<file path="src/rtl/hazard_scoreboard.sv">
// Load-use hazard scoreboard: tracks registers awaiting load data and stalls
// decode on RAW/WAW hazards or when too many loads are in flight.
module hazard_scoreboard #(
    parameter int unsigned RegAddrWidth  = 5,
    parameter int unsigned MaxPending    = 4,
    parameter int unsigned TimeoutCycles = 255
) (
    input  logic                    clk,
    input  logic                    reset,
    input  logic                    Issue_valid,
    input  logic                    Issue_is_load,
    input  logic                    Issue_reg_write,
    input  logic [RegAddrWidth-1:0] Issue_rd,
    input  logic [RegAddrWidth-1:0] IF_ID_RS1,
    input  logic [RegAddrWidth-1:0] IF_ID_RS2,
    input  logic                    Use_RS1,
    input  logic                    Use_RS2,
    input  logic                    Load_done_valid,
    input  logic [RegAddrWidth-1:0] Load_done_rd,
    output logic                    Stall_decode,
    output logic                    Bubble_execute,
    output logic [RegAddrWidth-1:0] Pending_count,
    output logic                    Stall_timeout,
    output logic                    Done_error
);

    localparam int unsigned NumRegs  = 2 ** RegAddrWidth;
    localparam int unsigned CntWidth = 8;

    localparam logic [RegAddrWidth-1:0] MaxPendingVal = RegAddrWidth'(MaxPending);
    localparam logic [CntWidth-1:0]     TimeoutVal    = CntWidth'(TimeoutCycles);
    localparam logic [CntWidth-1:0]     CntMax        = '1;

    typedef enum logic {
        ST_RUN   = 1'b0,
        ST_STALL = 1'b1
    } state_t;

    state_t                  state_q;
    state_t                  state_n;
    logic [NumRegs-1:0]      busy_q;
    logic [NumRegs-1:0]      busy_n;
    logic [CntWidth-1:0]     stall_cnt_q;
    logic [CntWidth-1:0]     stall_cnt_n;
    logic [RegAddrWidth-1:0] pending_n;
    logic                    timeout_n;
    logic                    done_err_n;

    logic [NumRegs-1:0]      release_vec;
    logic [NumRegs-1:0]      busy_eff;
    logic                    clr_hit;
    logic                    set_hit;
    logic                    issue_fire;
    logic [RegAddrWidth-1:0] pending_eff;
    logic                    raw_rs1;
    logic                    raw_rs2;
    logic                    waw_rd;
    logic                    cap_full;

    // Hazard detection; a completing load releases its register in the same cycle
    always_comb begin
        release_vec  = '0;
        busy_eff     = busy_q;
        clr_hit      = 1'b0;
        pending_eff  = Pending_count;
        raw_rs1      = 1'b0;
        raw_rs2      = 1'b0;
        waw_rd       = 1'b0;
        cap_full     = 1'b0;
        Stall_decode = 1'b0;

        if (Load_done_valid) begin
            release_vec[Load_done_rd] = 1'b1;
        end
        busy_eff    = busy_q & ~release_vec;
        clr_hit     = Load_done_valid & busy_q[Load_done_rd];
        pending_eff = Pending_count - RegAddrWidth'(clr_hit);

        raw_rs1  = Use_RS1 & busy_eff[IF_ID_RS1];
        raw_rs2  = Use_RS2 & busy_eff[IF_ID_RS2];
        waw_rd   = Issue_reg_write & busy_eff[Issue_rd];
        cap_full = Issue_is_load & (pending_eff == MaxPendingVal);

        Stall_decode = Issue_valid & (raw_rs1 | raw_rs2 | waw_rd | cap_full);
    end

    assign Bubble_execute = Stall_decode;
    assign issue_fire     = Issue_valid & ~Stall_decode;
    assign set_hit        = issue_fire & Issue_is_load & Issue_reg_write & (Issue_rd != '0);

    // Next-state: RUN/STALL FSM, stall counter, busy bits, pending count
    always_comb begin
        state_n     = state_q;
        stall_cnt_n = stall_cnt_q;
        busy_n      = busy_q;
        pending_n   = Pending_count;
        timeout_n   = Stall_timeout;
        done_err_n  = 1'b0;

        case (state_q)
            ST_RUN: begin
                if (Stall_decode) begin
                    state_n     = ST_STALL;
                    stall_cnt_n = CntWidth'(1);
                end else begin
                    stall_cnt_n = '0;
                end
            end
            ST_STALL: begin
                if (Stall_decode) begin
                    stall_cnt_n = (stall_cnt_q == CntMax) ? stall_cnt_q
                                                          : stall_cnt_q + CntWidth'(1);
                end else begin
                    state_n     = ST_RUN;
                    stall_cnt_n = '0;
                end
            end
            default: begin
                state_n     = ST_RUN;
                stall_cnt_n = '0;
            end
        endcase

        if (stall_cnt_n >= TimeoutVal) begin
            timeout_n = 1'b1;
        end

        // Clear first so a same-cycle reissue to the same register wins
        if (clr_hit) begin
            busy_n[Load_done_rd] = 1'b0;
        end
        if (set_hit) begin
            busy_n[Issue_rd] = 1'b1;
        end
        busy_n[0] = 1'b0;

        pending_n = Pending_count + RegAddrWidth'(set_hit) - RegAddrWidth'(clr_hit);

        done_err_n = Load_done_valid & ~busy_q[Load_done_rd];
    end

    // State and output registers
    always_ff @(posedge clk) begin
        if (reset) begin
            state_q       <= ST_RUN;
            stall_cnt_q   <= '0;
            busy_q        <= '0;
            Pending_count <= '0;
            Stall_timeout <= 1'b0;
            Done_error    <= 1'b0;
        end else begin
            state_q       <= state_n;
            stall_cnt_q   <= stall_cnt_n;
            busy_q        <= busy_n;
            Pending_count <= pending_n;
            Stall_timeout <= timeout_n;
            Done_error    <= done_err_n;
        end
    end

endmodule

</file>
<file path="config.mk">
export PLATFORM = asap7
export DESIGN_NAME = hazard_scoreboard
export DESIGN_NICKNAME = d
export VERILOG_FILES = /design/src/rtl/hazard_scoreboard.sv
export SDC_FILE = /design/constraint.sdc
export NUM_CORES = 1
export LEC_CHECK = 0
export ABC_AREA = 1
export BUFFER_PORTS_ARGS = -buffer_cell BUFx2_ASAP7_75t_R
export CAP_MARGIN = 20
export CORE_ASPECT_RATIO = 1.25
export CORE_UTILIZATION = 55
export CORNER = BC
export DETAILED_ROUTE_END_ITERATION = 10
export PLACE_DENSITY = 0.78
export SYNTH_ARGS = -nofsm -noshare
export SYNTH_HDL_FRONTEND = slang
export SYNTH_SLANG_ARGS = --single-unit
export TNS_END_PERCENT = 30
</file>
<file path="constraint.sdc">
# times in ps, capacitances in fF
create_clock -name clk -period 370 [get_ports clk]
set_input_delay 74 -clock clk [delete_from_list [all_inputs] [get_ports clk]]
set_output_delay 74 -clock clk [all_outputs]
set_load 3 [all_outputs]
</file>
# After elaboration in Yosys (flattened, before gate mapping)
# Index checks and enable logic that the tools add are counted.
# totals
regBits	48
output_inout_bits	9
word_cells	65
in_bits	28
# classes
n_addsub	4
n_mux	20
n_eq_ne	2
order_cmp	7
n_bitwise	22
n_reduce_logical	3
# ops
cell	count
$mux W32	3
$and A32 B32 Y32	2
$not A32 Y32	2
$or A32 B32 Y32	1
$lt A5 B6 Y1 const B	4
$bmux W1 S5	4
$mux W8	2
$pmux W8 S2	1
$and A1 B1 Y1	11
$demux W1 S5	2
$ge A5 B1 Y1 const B	2
$sub A5 B1 Y5	2
$add A8 B1 Y8 const B	1
$eq A8 B8 Y1 const B	1
$ge A8 B8 Y1 const B	1
$mux W1	8
$add A5 B1 Y5	1
$eq A5 B3 Y1 const B	1
$reduce_bool A5 Y1	1
$not A1 Y1	3
$or A1 B1 Y1	3
$logic_and A1 B1 Y1	2

# Depth between registers and ports, before layout
# Gate-level depths: netlist (run 1).
# depth
word_depth	21
mapped_depth	22
mapped_depth_nobuf	21

# Worst setup path after synthesis (run 1)
# Ideal clock, no wire load.
# synth_path
path_kind	input to register
startpoint	input Load_done_rd[3]
endpoint	register Pending_count[4]
path_stages	21
required_time_ps	354.7
path_slack_ps	-46.8
setup_ps	15.3
t_arrival_ps	401.5
n_path_buf	1
path_cell_list	BUFx6f > INVx2 > NOR2x1 > NAND2x1 > AOI21x1 > NOR2x1 > NAND2x1 > OAI21x1 > AND2x2 > NOR2x2 > INVx2 > NAND2x1 > NOR3x1 > NAND3x2 > XOR2x1 > NOR2x1 > FAx1 > INVx1 > OR4x1 > NAND3x1 > AND3x1
# synth_via
elab_chain_len	21
# synth_rtl
item	line	rtl
from (decl)	19	input logic [RegAddrWidth-1:0] Load_done_rd,
$lt A5 B6 Y1 (not written as such) or $ge A5 B1 Y1 (tied branches)	73	release_vec[Load_done_rd] = 1'b1;
$logic_and A1 B1 Y1 (not written as such)	73	
$mux W1 (not written as such)	73	
$demux W1 S5	73	
$mux W32	72	if (Load_done_valid) begin
$not A32 Y32	75	busy_eff = busy_q & ~release_vec;
$and A32 B32 Y32	75	
$bmux W1 S5 (on tied branches)	79, 80	
$mux W1 (on tied branches)	79, 80	
$and A1 B1 Y1 (on tied branches)	79, 80	
$or A1 B1 Y1 (3 in a row)	84	Stall_decode = Issue_valid & (raw_rs1 | raw_rs2 | waw_rd | cap_full);
$and A1 B1 Y1	84	
$not A1 Y1	88	assign issue_fire = Issue_valid & ~Stall_decode;
$and A1 B1 Y1	88	
$and A1 B1 Y1 (3 in a row)	89	assign set_hit = issue_fire & Issue_is_load & Issue_reg_write & (Issue_rd != '0);
$add A5 B1 Y5	137	pending_n = Pending_count + RegAddrWidth'(set_hit) - RegAddrWidth'(clr_hit);
$sub A5 B1 Y5 *	137	
to (signal assigned)	155	Pending_count <= pending_n;
to (decl)	22	output logic [RegAddrWidth-1:0] Pending_count,
# Mark *: on every way between the ends. The rest lies on a longest branch, timed or not. The select of a mux whose other input is x is not followed.
# A chain may end at the register's enable or synchronous reset.

# Worst setup path in the final report (run 1)
# layout_path
startpoint	input Load_done_rd[1]
endpoint	register Pending_count[4]
# Same word-level chain as after synthesis.

==> results of run 1 <==
-- power groups by stage --
stage,clock [mW],combinational [mW],sequential [mW]
global route,0.109,0.174,0.195
CTS,0.104,0.161,0.195
global placement,0,0.151,0.202
detailed placement,0,0.153,0.202
finish,0.106,0.169,0.195
floorplan,0,0.109,0.202
-- cell type report --
type	count	share of cell area (%)
Inverter	119	5.85
Clock inverter	2	0.151
Timing Repair Buffer	194	19.8
Multi-Input combinational cell	500	56.5
Tap cell	96	2.90
Clock buffer	6	0.604
Sequential cell	47	14.2
-- state kept, by name (all words and copies together), names as in the netlist --
register	flops
busy_q	31
stall_cnt_q	8
Pending_count	5
Done_error	1
Stall_timeout	1
state_q	1
-- Yosys cell counts --
| library cell | number | share of area [%] |
|---|---|---|
| AND2x2 | 17 | 2.0 |
| AND2x4 | 1 | 0.19 |
| AND3x1 | 36 | 4.2 |
| AND5x1 | 2 | 0.31 |
| AO21x1 | 9 | 1.0 |
| AOI211x1 | 3 | 0.69 |
| AOI21x1 | 60 | 9.3 |
| AOI22x1 | 3 | 0.58 |
| BUFx12f | 3 | 1.0 |
| BUFx2 | 13 | 1.3 |
| BUFx3 | 6 | 0.69 |
| BUFx4f | 1 | 0.15 |
| BUFx6f | 5 | 0.97 |
| DFFHQNx1 | 47 | 18 |
| FAx1 | 1 | 0.27 |
| INVx1 | 109 | 6.3 |
| INVx2 | 6 | 0.46 |
| INVx3 | 2 | 0.19 |
| INVx4 | 1 | 0.12 |
| INVx5 | 1 | 0.14 |
| NAND2x1 | 77 | 8.9 |
| NAND2x2 | 5 | 0.97 |
| NAND3x1 | 8 | 1.7 |
| NAND3x2 | 5 | 1.9 |
| NOR2x1 | 117 | 14 |
| NOR2x2 | 2 | 0.39 |
| NOR3x1 | 6 | 1.3 |
| NOR3x2 | 2 | 0.77 |
| OA21x2 | 27 | 3.6 |
| OAI21x1 | 86 | 13 |
| OAI22x1 | 9 | 1.7 |
| OR2x2 | 2 | 0.23 |
| OR3x1 | 1 | 0.12 |
| OR4x1 | 5 | 0.68 |
| OR5x1 | 10 | 1.5 |
| XNOR2x2 | 2 | 0.42 |
| XOR2x1 | 1 | 0.23 |
| XOR2x2 | 3 | 0.64 |
-- worst max path at each step --
stage	start	to	slack, ps
finish	Load_done_rd[1]	Pending_count[4]$_SDFF_PP0_	-5
global route	Load_done_rd[1]	Pending_count[4]$_SDFF_PP0_	-13
CTS	Load_done_rd[1]	Pending_count[4]$_SDFF_PP0_	-0.3
detailed placement	Load_done_rd[0]	Pending_count[4]$_SDFF_PP0_	-71
global placement	Load_done_rd[0]	Pending_count[4]$_SDFF_PP0_	-64
floorplan	Load_done_rd[1]	Pending_count[4]$_SDFF_PP0_	-41
-- tightest hold or removal path, cell delays in order, from the launching register on --
cell and delay (ps):
DFFHQNx1 37, INVx1 8, NAND2x1 10, OAI21x1 6
-- cell usage in the layout (no fill, tap or decap), types with 10 or more instances in the layout --
master and n:
INVx1 107, OA21x2 27, NOR2x1 105, DFFHQNx1 47
OAI21x1 86, OR5x1 10, AND2x2 17, NOR2x2 14
NAND2x1 68, NAND2x2 14, AOI21x1 60, BUFx6f 25
AND3x1 36, BUFx3 133, BUFx2 29
-- what timing repair did --
| item | in CTS | in global routing |
|---|---|---|
| resized for setup | 23 | 28 |
| pin swaps | 26 | 32 |
| endpoints found under the setup margin | 3 | 3 |
| gates cloned | 1 | 0 |
| setup buffers | 20 | 6 |
-- per-stage QoR --
stage               cells  hold WS [ps]  total power [mW]  instance area [um2]
global route          964          50.1             0.478                 96.5
detailed placement    930          47.3             0.355                 90.7
floorplan             694          45.0             0.311                 76.0
CTS                   958          47.7             0.460                 94.5
global placement      930          46.4             0.354                 90.7
finish                964          47.6             0.469                 96.5
-- kinds of logic after synthesis --
kind of cell / Yosys count
DFF: 47
xor gates and xnor gates: 6
and+or+nand+nor: 296
adders and majority gates: 1
buffers and inverters: 147
AOI/OAI and AO/OA: 197
-- routing by layer --
metal | wire length, um | up-vias | global-route usage (%)
M4 | 206 | 70 | 2.16
M7 | 0 | - | 0
M5 | 103 | 0 | 5.40
M1 | - | 2588 | -
M3 | 1050 | 451 | 28.2
M2 | 602 | 3533 | 26.1
M6 | 0 | 0 | 0
==> results.ini, run 1 <==
[clock_tree]
holdBufCountCts = 0
cts_buffers = 5
clk_pin_slew_worst_paths_ps = 20
cts_sinks = 47
clockBufferDepth = 2
ctsHtreeMaxLevel = 2
cts_root_buffer = BUFx4
clk_latency_ps = 45
cts_tree = built

[cells_and_area]
syn2layout_area_growth_pct = 27.8
utilization_pct = 71.4
layout-drive-gt1-share_pct = 34.7
diodes = 0
seq_area_um2 = 13.7
nFillCells = 693
fin_nets = 896
multi_input_area_um2 = 54.5

[sta]
skew_ps = 2.84
setup_slack_ps = -4.83
slew-limit-headroom_pct = 56.1
tightest_slew_ps = 140
rsz0062_at_grt = yes
report.final.slew_viol_count = 0
setup_violations = 3
totalNegativeSetupSlack_ps = -5.85
fin_crit_sh_pct = 101
fmax_ghz = 2.67
hold_viol_final = 0
min_period_ps = 375

[routing]
initialDrtViolationCount = 86
drc = 0
via_per_inst = 6.89
ant_nets = 0
first_pass_iters = 4
wirelength_um = 1960
vias = 6642
wl_per_cell_um = 2.04

[hold_path]
min-delay-start = Stall_timeout$_SDFFE_PP0P_
min_to = Stall_timeout$_SDFFE_PP0P_
hp-class = flop to flop
hold_depth = 3

[logic_synthesis]
seq_area_frac_synth_pct = 18.1
netlist_area_um2 = 75.5
synth-warning-count = 1
syn_nets = 723
synth_xor_area_share_pct = 1.29
synth_seq_cells = 47
synth_adder_area_share_pct = 0.270
synth-simple-area-share_pct = 38.7
syn_inst = 694
synth_compound_area_share_pct = 30.3
syn_avg_cell_area_um2 = 0.109
synth_comb_area_leader = simple AND/OR/NAND/NOR gates
ys_types = 38

[floorplanning]
start_util_pct = 55.9
coreArea_um2 = 135
die_area_um2 = 188
rows = 48
die_x_um = 12.5
dieHeight_um = 15.1
io_pins = 37

[setup_path]
crit_family = simple AND/OR/NAND/NOR gates
worstReg2RegStart = busy_q[21]$_SDFF_PP0_
cp-end-kind = flop
cp_max_fo = 5
path_class = input port to flop
critPathSlowestCell = OR4x1
rrSetupSlack_ps = 21
cp_slowest_stage_delay_ps = 31
arrival_ps = 411
crit_path_cell_trace = BUFx12f > INVx8 > NAND3x2 > BUFx3 > OAI21x1 > BUFx6f > OAI21x1 > AO21x1 > OAI21x1 > NOR2x1 > NOR2x1 > NOR2x1 > NOR3x1 > NAND3x2 > XOR2x1 > NOR2x1 > FAx1 > INVx1 > OR4x1 > NAND3x1 > AND3x1
crit_path_frequent_cell = NOR2x1
cp.required_ps = 406
cp-start-kind = input port
path_depth = 21
cp_num_buf_inv = 5
reg2reg_depth = 18
reg2reg_to = Pending_count[4]$_SDFF_PP0_

[power]
switching_share_pct = 35.8
seq_power_share_pct = 41.5
clockPowerShare_pct = 22.6
p_per_area_mw_per_mm2 = 4870
p_switching_mw = 0.168
ir_drop_mv = 2.02
power_leakage_nw = 67.9
power_frac_comb_pct = 36.0
cell_internal_pwr_mw = 0.301

[flow_run]
drv_cap = 0

[run_status]
status = complete, but fails checks
violations = setup timing

[global_routing]
grt_max_degree = 24
grt_usage_pct = 12.9
grt_pass1_wl_um = 3060
grt_pass1_vias = 6268
grt_overflow_total = 0

[placed_design]
port-buffer-count = 36
preCtsSetupSlack_ps = -70.6
place.gp.congestion = 0.665
dp_hpwl_um = 1600

Power figures use the tool's default switching activity.
==> run 2, diff against run 1 <==
--- a/config.mk
+++ b/config.mk
@@ -11,8 +11,9 @@
 export CORE_ASPECT_RATIO = 1.25
 export CORE_UTILIZATION = 55
 export CORNER = BC
+export CTS_CLUSTER_SIZE = 10
 export DETAILED_ROUTE_END_ITERATION = 10
-export PLACE_DENSITY = 0.78
+export PLACE_DENSITY = 0.76
 export SYNTH_ARGS = -nofsm -noshare
 export SYNTH_HDL_FRONTEND = slang
 export SYNTH_SLANG_ARGS = --single-unit
==> constraint.sdc (replaced) <==
# times in ps, capacitances in fF
create_clock -name clk -period 370 [get_ports clk]
set_input_delay 74 -clock clk [delete_from_list [all_inputs] [get_ports clk]]
set_output_delay 74 -clock clk [all_outputs]
set_load 5 [all_outputs]
==> results.ini, run 2 (same netlist as run 1, synthesis figures left out) <==
[floorplanning]
dieHeight_um = 15.1  ; unchanged
start_util_pct = 55.9  ; unchanged
die_area_um2 = 188  ; unchanged
coreArea_um2 = 135  ; unchanged
die_x_um = 12.5  ; unchanged
rows = 48  ; unchanged
io_pins = 37  ; unchanged

[cells_and_area]
layout_common_cells = 148 x BUFx3, 112 x NOR2x1, 106 x INVx1
top_register = busy_q
syn2layout_area_growth_pct = 26.9
diodes = 0  ; unchanged
reg.largest.list = busy_q x31, stall_cnt_q x8, Pending_count x5
layout_commonest_cell = BUFx3
layout-drive-gt1-share_pct = 34.2  ; -0.43 points
fin_nets = 901  ; +0.56%
largest_reg_flops = 31  ; unchanged
final_area_um2 = 95.8  ; -0.66%

[setup_path]
rrSetupSlack_ps = 20  ; about the same
cp-start-kind = input port
cp.required_ps = 296  ; -110 ps
arrival_ps = 299  ; -112 ps
cp_max_fo = 7  ; +2
path_class = input port to output pin
cp-end-kind = output pin

[routing]
via_per_inst = 6.85  ; -0.53%
wl_m2_um = 616  ; +2.3%
wl_per_cell_um = 2.02  ; -0.62%
wl_m4_um = 189  ; -8.3%
initialDrtViolationCount = 90  ; +4.7%
wirelength_um = 1960  ; -0.10%
ant_nets = 0  ; unchanged
vias = 6641  ; -0.015%
wl_m3_um = 1060  ; +0.95%
drc = 0  ; unchanged
first_pass_iters = 4  ; unchanged

[clock_tree]
cts_tree = built
holdBufCountCts = 0  ; unchanged
clockBufferDepth = 2  ; unchanged
clk_latency_ps = 44  ; about the same
ctsHtreeMaxLevel = 2  ; unchanged
clk_pin_slew_worst_paths_ps = 23  ; +3 ps
cts_sinks = 47  ; unchanged
cts_buffers = 5  ; unchanged
cts_root_buffer = BUFx4

[sta]
hold_viol_final = 0  ; unchanged
report.final.slew_viol_count = 0  ; unchanged
hold-worst-slack_ps = 48.2  ; +0.620 ps
setup_slack_ps = -3.01  ; +1.83 ps
totalNegativeSetupSlack_ps = -8.60  ; -2.75 ps
skew_ps = 2.68  ; -0.159 ps
rsz0062_at_grt = yes
slew-limit-headroom_pct = 56.2  ; +0.070 points
tightest_slew_ps = 140  ; -0.225 ps
fmax_ghz = 2.68  ; +0.49%
min_period_ps = 373  ; -1.83 ps
setup_violations = 3  ; unchanged
fin_crit_sh_pct = 101  ; -0.49 points

[power]
p_per_area_mw_per_mm2 = 5080  ; +4.4%
power_leakage_nw = 67.4  ; -0.77%
ir_drop_mv = 2.54  ; +26%

[global_routing]
grt_overflow_total = 0  ; unchanged
grt_usage_pct = 12.9  ; about the same
grt_pass1_vias = 6219  ; -0.78%
grt_pass1_wl_um = 3050  ; -0.46%
grt_max_degree = 24  ; unchanged

[flow_run]
drv_cap = 0  ; unchanged

[hold_path]
hp-class = flop to flop

[placed_design]
place.gp.congestion = 0.654  ; -1.6%
place_area_um2 = 90.1  ; -0.61%
port-buffer-count = 36  ; unchanged
dp_hpwl_um = 1600  ; +0.11%

[run_status]
violations = setup timing
status = complete, but fails checks

run 2: cell count changes in the layout (fill, tap and decap cells not counted), moves of 2 or more:
cell,previous run,this run
BUFx3,133,148
BUFx6f,25,15
NOR2x1,105,112
NOR2x2,14,7
BUFx4f,2,5
BUFx12f,6,4
run 2: worst max-delay path: stages:
cell and delay, ps:
BUFx4f 16, NOR2x2 15, NAND2x2 16, BUFx3 16, OAI21x1 11, BUFx3 16
NOR2x1 8, NOR2x1 11, NAND2x1 10, NOR2x1 9, NAND2x1 10, NOR2x1 9
NAND2x1 10, AOI21x1 12, NAND3x2 19, NAND2x2 9, INVx2 7, BUFx3 16
run 2: final cells by class:
type                       instances  area, um2
multi-input combinational        500       54.1
fill                             700       39.2
timing repair buffer             199       18.7
sequential                        47       13.7
inverter                         119       5.64
tap                               96       2.80
clock buffer                       7      0.860
clock inverter                     1     0.0729
run 2: report_power, final:
group          switching (mW)  internal [mW]
clock network          0.0675         0.0588
registers             0.00198          0.193
logic                  0.0988         0.0675
total                   0.168          0.319
run 2: final timing paths:
| path | start | end | cells past startpoint |
|---|---|---|---|
| worst min-delay path | stall_cnt_q[6]$_SDFF_PP0_ | stall_cnt_q[6]$_SDFF_PP0_ | 1 |
| worst min register to register | stall_cnt_q[6]$_SDFF_PP0_ | stall_cnt_q[6]$_SDFF_PP0_ | 1 |
| worst max register to register | busy_q[10]$_SDFF_PP0_ | Pending_count[4]$_SDFF_PP0_ | 19 |
| worst max-delay path | Load_done_rd[4] | Bubble_execute | 18 |
run 2: per-stage QoR:
stage	std cells	setup WS (ps)	power (mW)	util (%)
floorplan	694	-41.5	0.313	-
global placement	927	-72.6	0.353	66.7
detailed placement	927	-79.2	0.355	66.7
CTS	960	-0.191	0.481	69.8
global route	969	-13.7	0.496	71.0
finish	969	-3.01	0.487	71.0
run 2: layer usage:
layer / global-route usage, % / part of all wire [%]
M2: 26.4 / 31
M4: 1.88 / 9.6
M3: 28.9 / 54
M5: 4.38 / 4.7
M7: 0 / 0
M6: 0 / 0
run 2: what timing repair did:
action	4_1_cts	5_1_grt
pin swaps	26	40
gates resized for setup	25	15
setup buffers	26	9
setup endpoints to repair	3	3
==> run 3, diff against run 2 <==
--- a/config.mk
+++ b/config.mk
@@ -13,8 +13,8 @@
 export CORNER = BC
 export CTS_CLUSTER_SIZE = 10
 export DETAILED_ROUTE_END_ITERATION = 10
-export PLACE_DENSITY = 0.76
+export PLACE_DENSITY = 0.73
 export SYNTH_ARGS = -nofsm -noshare
 export SYNTH_HDL_FRONTEND = slang
 export SYNTH_SLANG_ARGS = --single-unit
-export TNS_END_PERCENT = 30
+export TNS_END_PERCENT = 20
==> constraint.sdc (replaced) <==
# times in ps, capacitances in fF
create_clock -name clk -period 445 [get_ports clk]
set_input_delay 89 -clock clk [delete_from_list [all_inputs] [get_ports clk]]
set_output_delay 89 -clock clk [all_outputs]
set_load 5 [all_outputs]
==> results.ini, run 3 (same netlist as run 1, synthesis figures left out) <==
[run_status]
status = completed

[cells_and_area]
layout-drive-gt1-share_pct = 23.5  ; -11 points
syn2layout_area_growth_pct = 11.7
diodes = 0  ; unchanged
largest_reg_flops = 31  ; unchanged
nFillCells = 746  ; +6.6%
top_register = busy_q
final_area_um2 = 84.3  ; -12%
layout_common_cells = 117 x NOR2x1, 109 x INVx1, 86 x OAI21x1
fin_nets = 800  ; -11%
layout_commonest_cell = NOR2x1
reg.largest.list = busy_q x31, stall_cnt_q x8, Pending_count x5
seq_area_um2 = 13.7  ; unchanged
multi_input_area_um2 = 53.3  ; -1.5%

[clock_tree]
clk_latency_ps = 43  ; about the same
cts_sinks = 47  ; unchanged
clk_pin_slew_worst_paths_ps = 20  ; -3 ps
clockBufferDepth = 2  ; unchanged
ctsHtreeMaxLevel = 2  ; unchanged
cts_root_buffer = BUFx4
cts_buffers = 5  ; unchanged
cts_tree = built

[sta]
fin_crit_sh_pct = 96.4
setup_slack_ps = 16.0  ; +19.0 ps
hold_viol_final = 0  ; unchanged
tightest_slew_ps = 135  ; -5.70 ps
rsz0062_at_grt = no
skew_ps = 2.78  ; +0.0973 ps
setup_violations = 0  ; -3
min_period_ps = 429
slew-limit-headroom_pct = 57.9  ; +1.8 points
report.final.slew_viol_count = 0  ; unchanged
fmax_ghz = 2.33

[routing]
wirelength_um = 1780  ; -9.2%
ant_nets = 0  ; unchanged
wl_m4_um = 148  ; -22%
via_per_inst = 6.87  ; +0.20%
drc = 0  ; unchanged
wl_m3_um = 994  ; -6.4%
wl_m2_um = 589  ; -4.4%
highest_layer = M5
vias = 5954  ; -10%
wl_per_cell_um = 2.06  ; +1.5%
first_pass_iters = 4  ; unchanged
initialDrtViolationCount = 52  ; -42%

[setup_path]
cp.required_ps = 356  ; +60 ps
cp_max_fo = 8  ; +1
arrival_ps = 340  ; +41 ps
path_class = input port to output pin
cp-end-kind = output pin
cp-start-kind = input port

[floorplanning]
coreArea_um2 = 135  ; unchanged
io_pins = 37  ; unchanged
dieHeight_um = 15.1  ; unchanged
start_util_pct = 55.9  ; unchanged
rows = 48  ; unchanged
die_x_um = 12.5  ; unchanged
die_area_um2 = 188  ; unchanged

[placed_design]
preCtsSetupSlack_ps = -18.4  ; +60.8 ps
port-buffer-count = 36  ; unchanged
place.gp.congestion = 0.653  ; -0.20%
dp_hpwl_um = 1510  ; -5.5%
place_area_um2 = 83.3  ; -7.6%

[global_routing]
grt_usage_pct = 11.7  ; -1.2 points
grt_pass1_wl_um = 2760  ; -9.7%
grt_overflow_total = 0  ; unchanged
grt_pass1_vias = 5498  ; -12%
grt_max_degree = 24  ; unchanged

[power]
p_per_area_mw_per_mm2 = 4420  ; -13%
ir_drop_mv = 2.24  ; -12%
power_leakage_nw = 53.5  ; -21%

[hold_path]
hp-class = flop to flop

[flow_run]
drv_cap = 0  ; unchanged

## run 3: changes by cell type in the layout (fill, tap and decap cells not counted), moves of 2 or more
cell / before / now
BUFx2: 28 / 35
BUFx12f: 4 / 0
NOR2x2: 7 / 2
BUFx3: 148 / 59
NOR2x1: 112 / 117
NAND2x1: 69 / 77
BUFx6f: 15 / 3
NAND2x2: 13 / 5
INVx3: 4 / 2
BUFx4f: 5 / 2
INVx1: 106 / 109
## run 3: worst paths after layout
check | slack, ps | startpoint | cells after the start | end
worst max register to register | 99 | busy_q[3]$_SDFF_PP0_ | 18 | Pending_count[4]$_SDFF_PP0_
worst min-delay path | 47 | stall_cnt_q[6]$_SDFF_PP0_ | 1 | stall_cnt_q[6]$_SDFF_PP0_
worst max-delay path | 16 | Load_done_rd[1] | 17 | Bubble_execute
worst min register to register | 47 | stall_cnt_q[6]$_SDFF_PP0_ | 1 | stall_cnt_q[6]$_SDFF_PP0_
## run 3: what timing repair did
item | 4_1_cts | 5_1_grt
endpoints found under the setup margin | 0 | 2
resized for setup | 0 | 2
hold buffers | 0 | 0
setup buffers | 0 | 2
## run 3: routing by layer
layer / global-route usage, % / vias to the layer above
M7: 0 / -
M3: 26.9 / 307
M2: 24.5 / 3221
M1: - / 2392
M5: 2.49 / 0
M6: 0 / 0
M4: 1.86 / 34
## run 3: where the power goes
group	switching, mW	internal [mW]	total (mW)
Combinational	0.0749	0.0369	0.112
Clock	0.0514	0.0476	0.0991
Sequential	0.00167	0.160	0.162
Total	0.128	0.245	0.373
## run 3: stage by stage
stage	hold slack [ps]	setup TNS (ps)	instances	power (mW)	utilization, %
global route	49.8	0	867	0.381	62.4
floorplan	45.0	0	694	0.258	-
detailed placement	47.1	-18.4	858	0.279	61.6
global placement	46.4	-10.2	858	0.278	61.6
CTS	47.8	0	865	0.372	62.3
finish	47.4	0	867	0.373	62.4
## run 3: final cells by class
type	instances	share of cell area [%]
clock buffers	7	1.02
inverters	119	6.46
multi-input cells	500	63.1
flip-flops and latches	47	16.2
well taps	96	3.32
repair buffers	98	9.80
## run 3: worst max-delay path: stages
cell and delay [ps]:
BUFx2 23, INVx5 13, NAND3x2 25, OAI21x1 25, BUFx3 23, NOR2x1 9, NOR2x1 10, NAND2x1 11
NOR2x1 9, NAND2x1 11, NOR2x1 10, NAND2x1 10, AOI21x1 12, NAND3x2 14, NAND2x2 10, INVx1 10
BUFx2 20
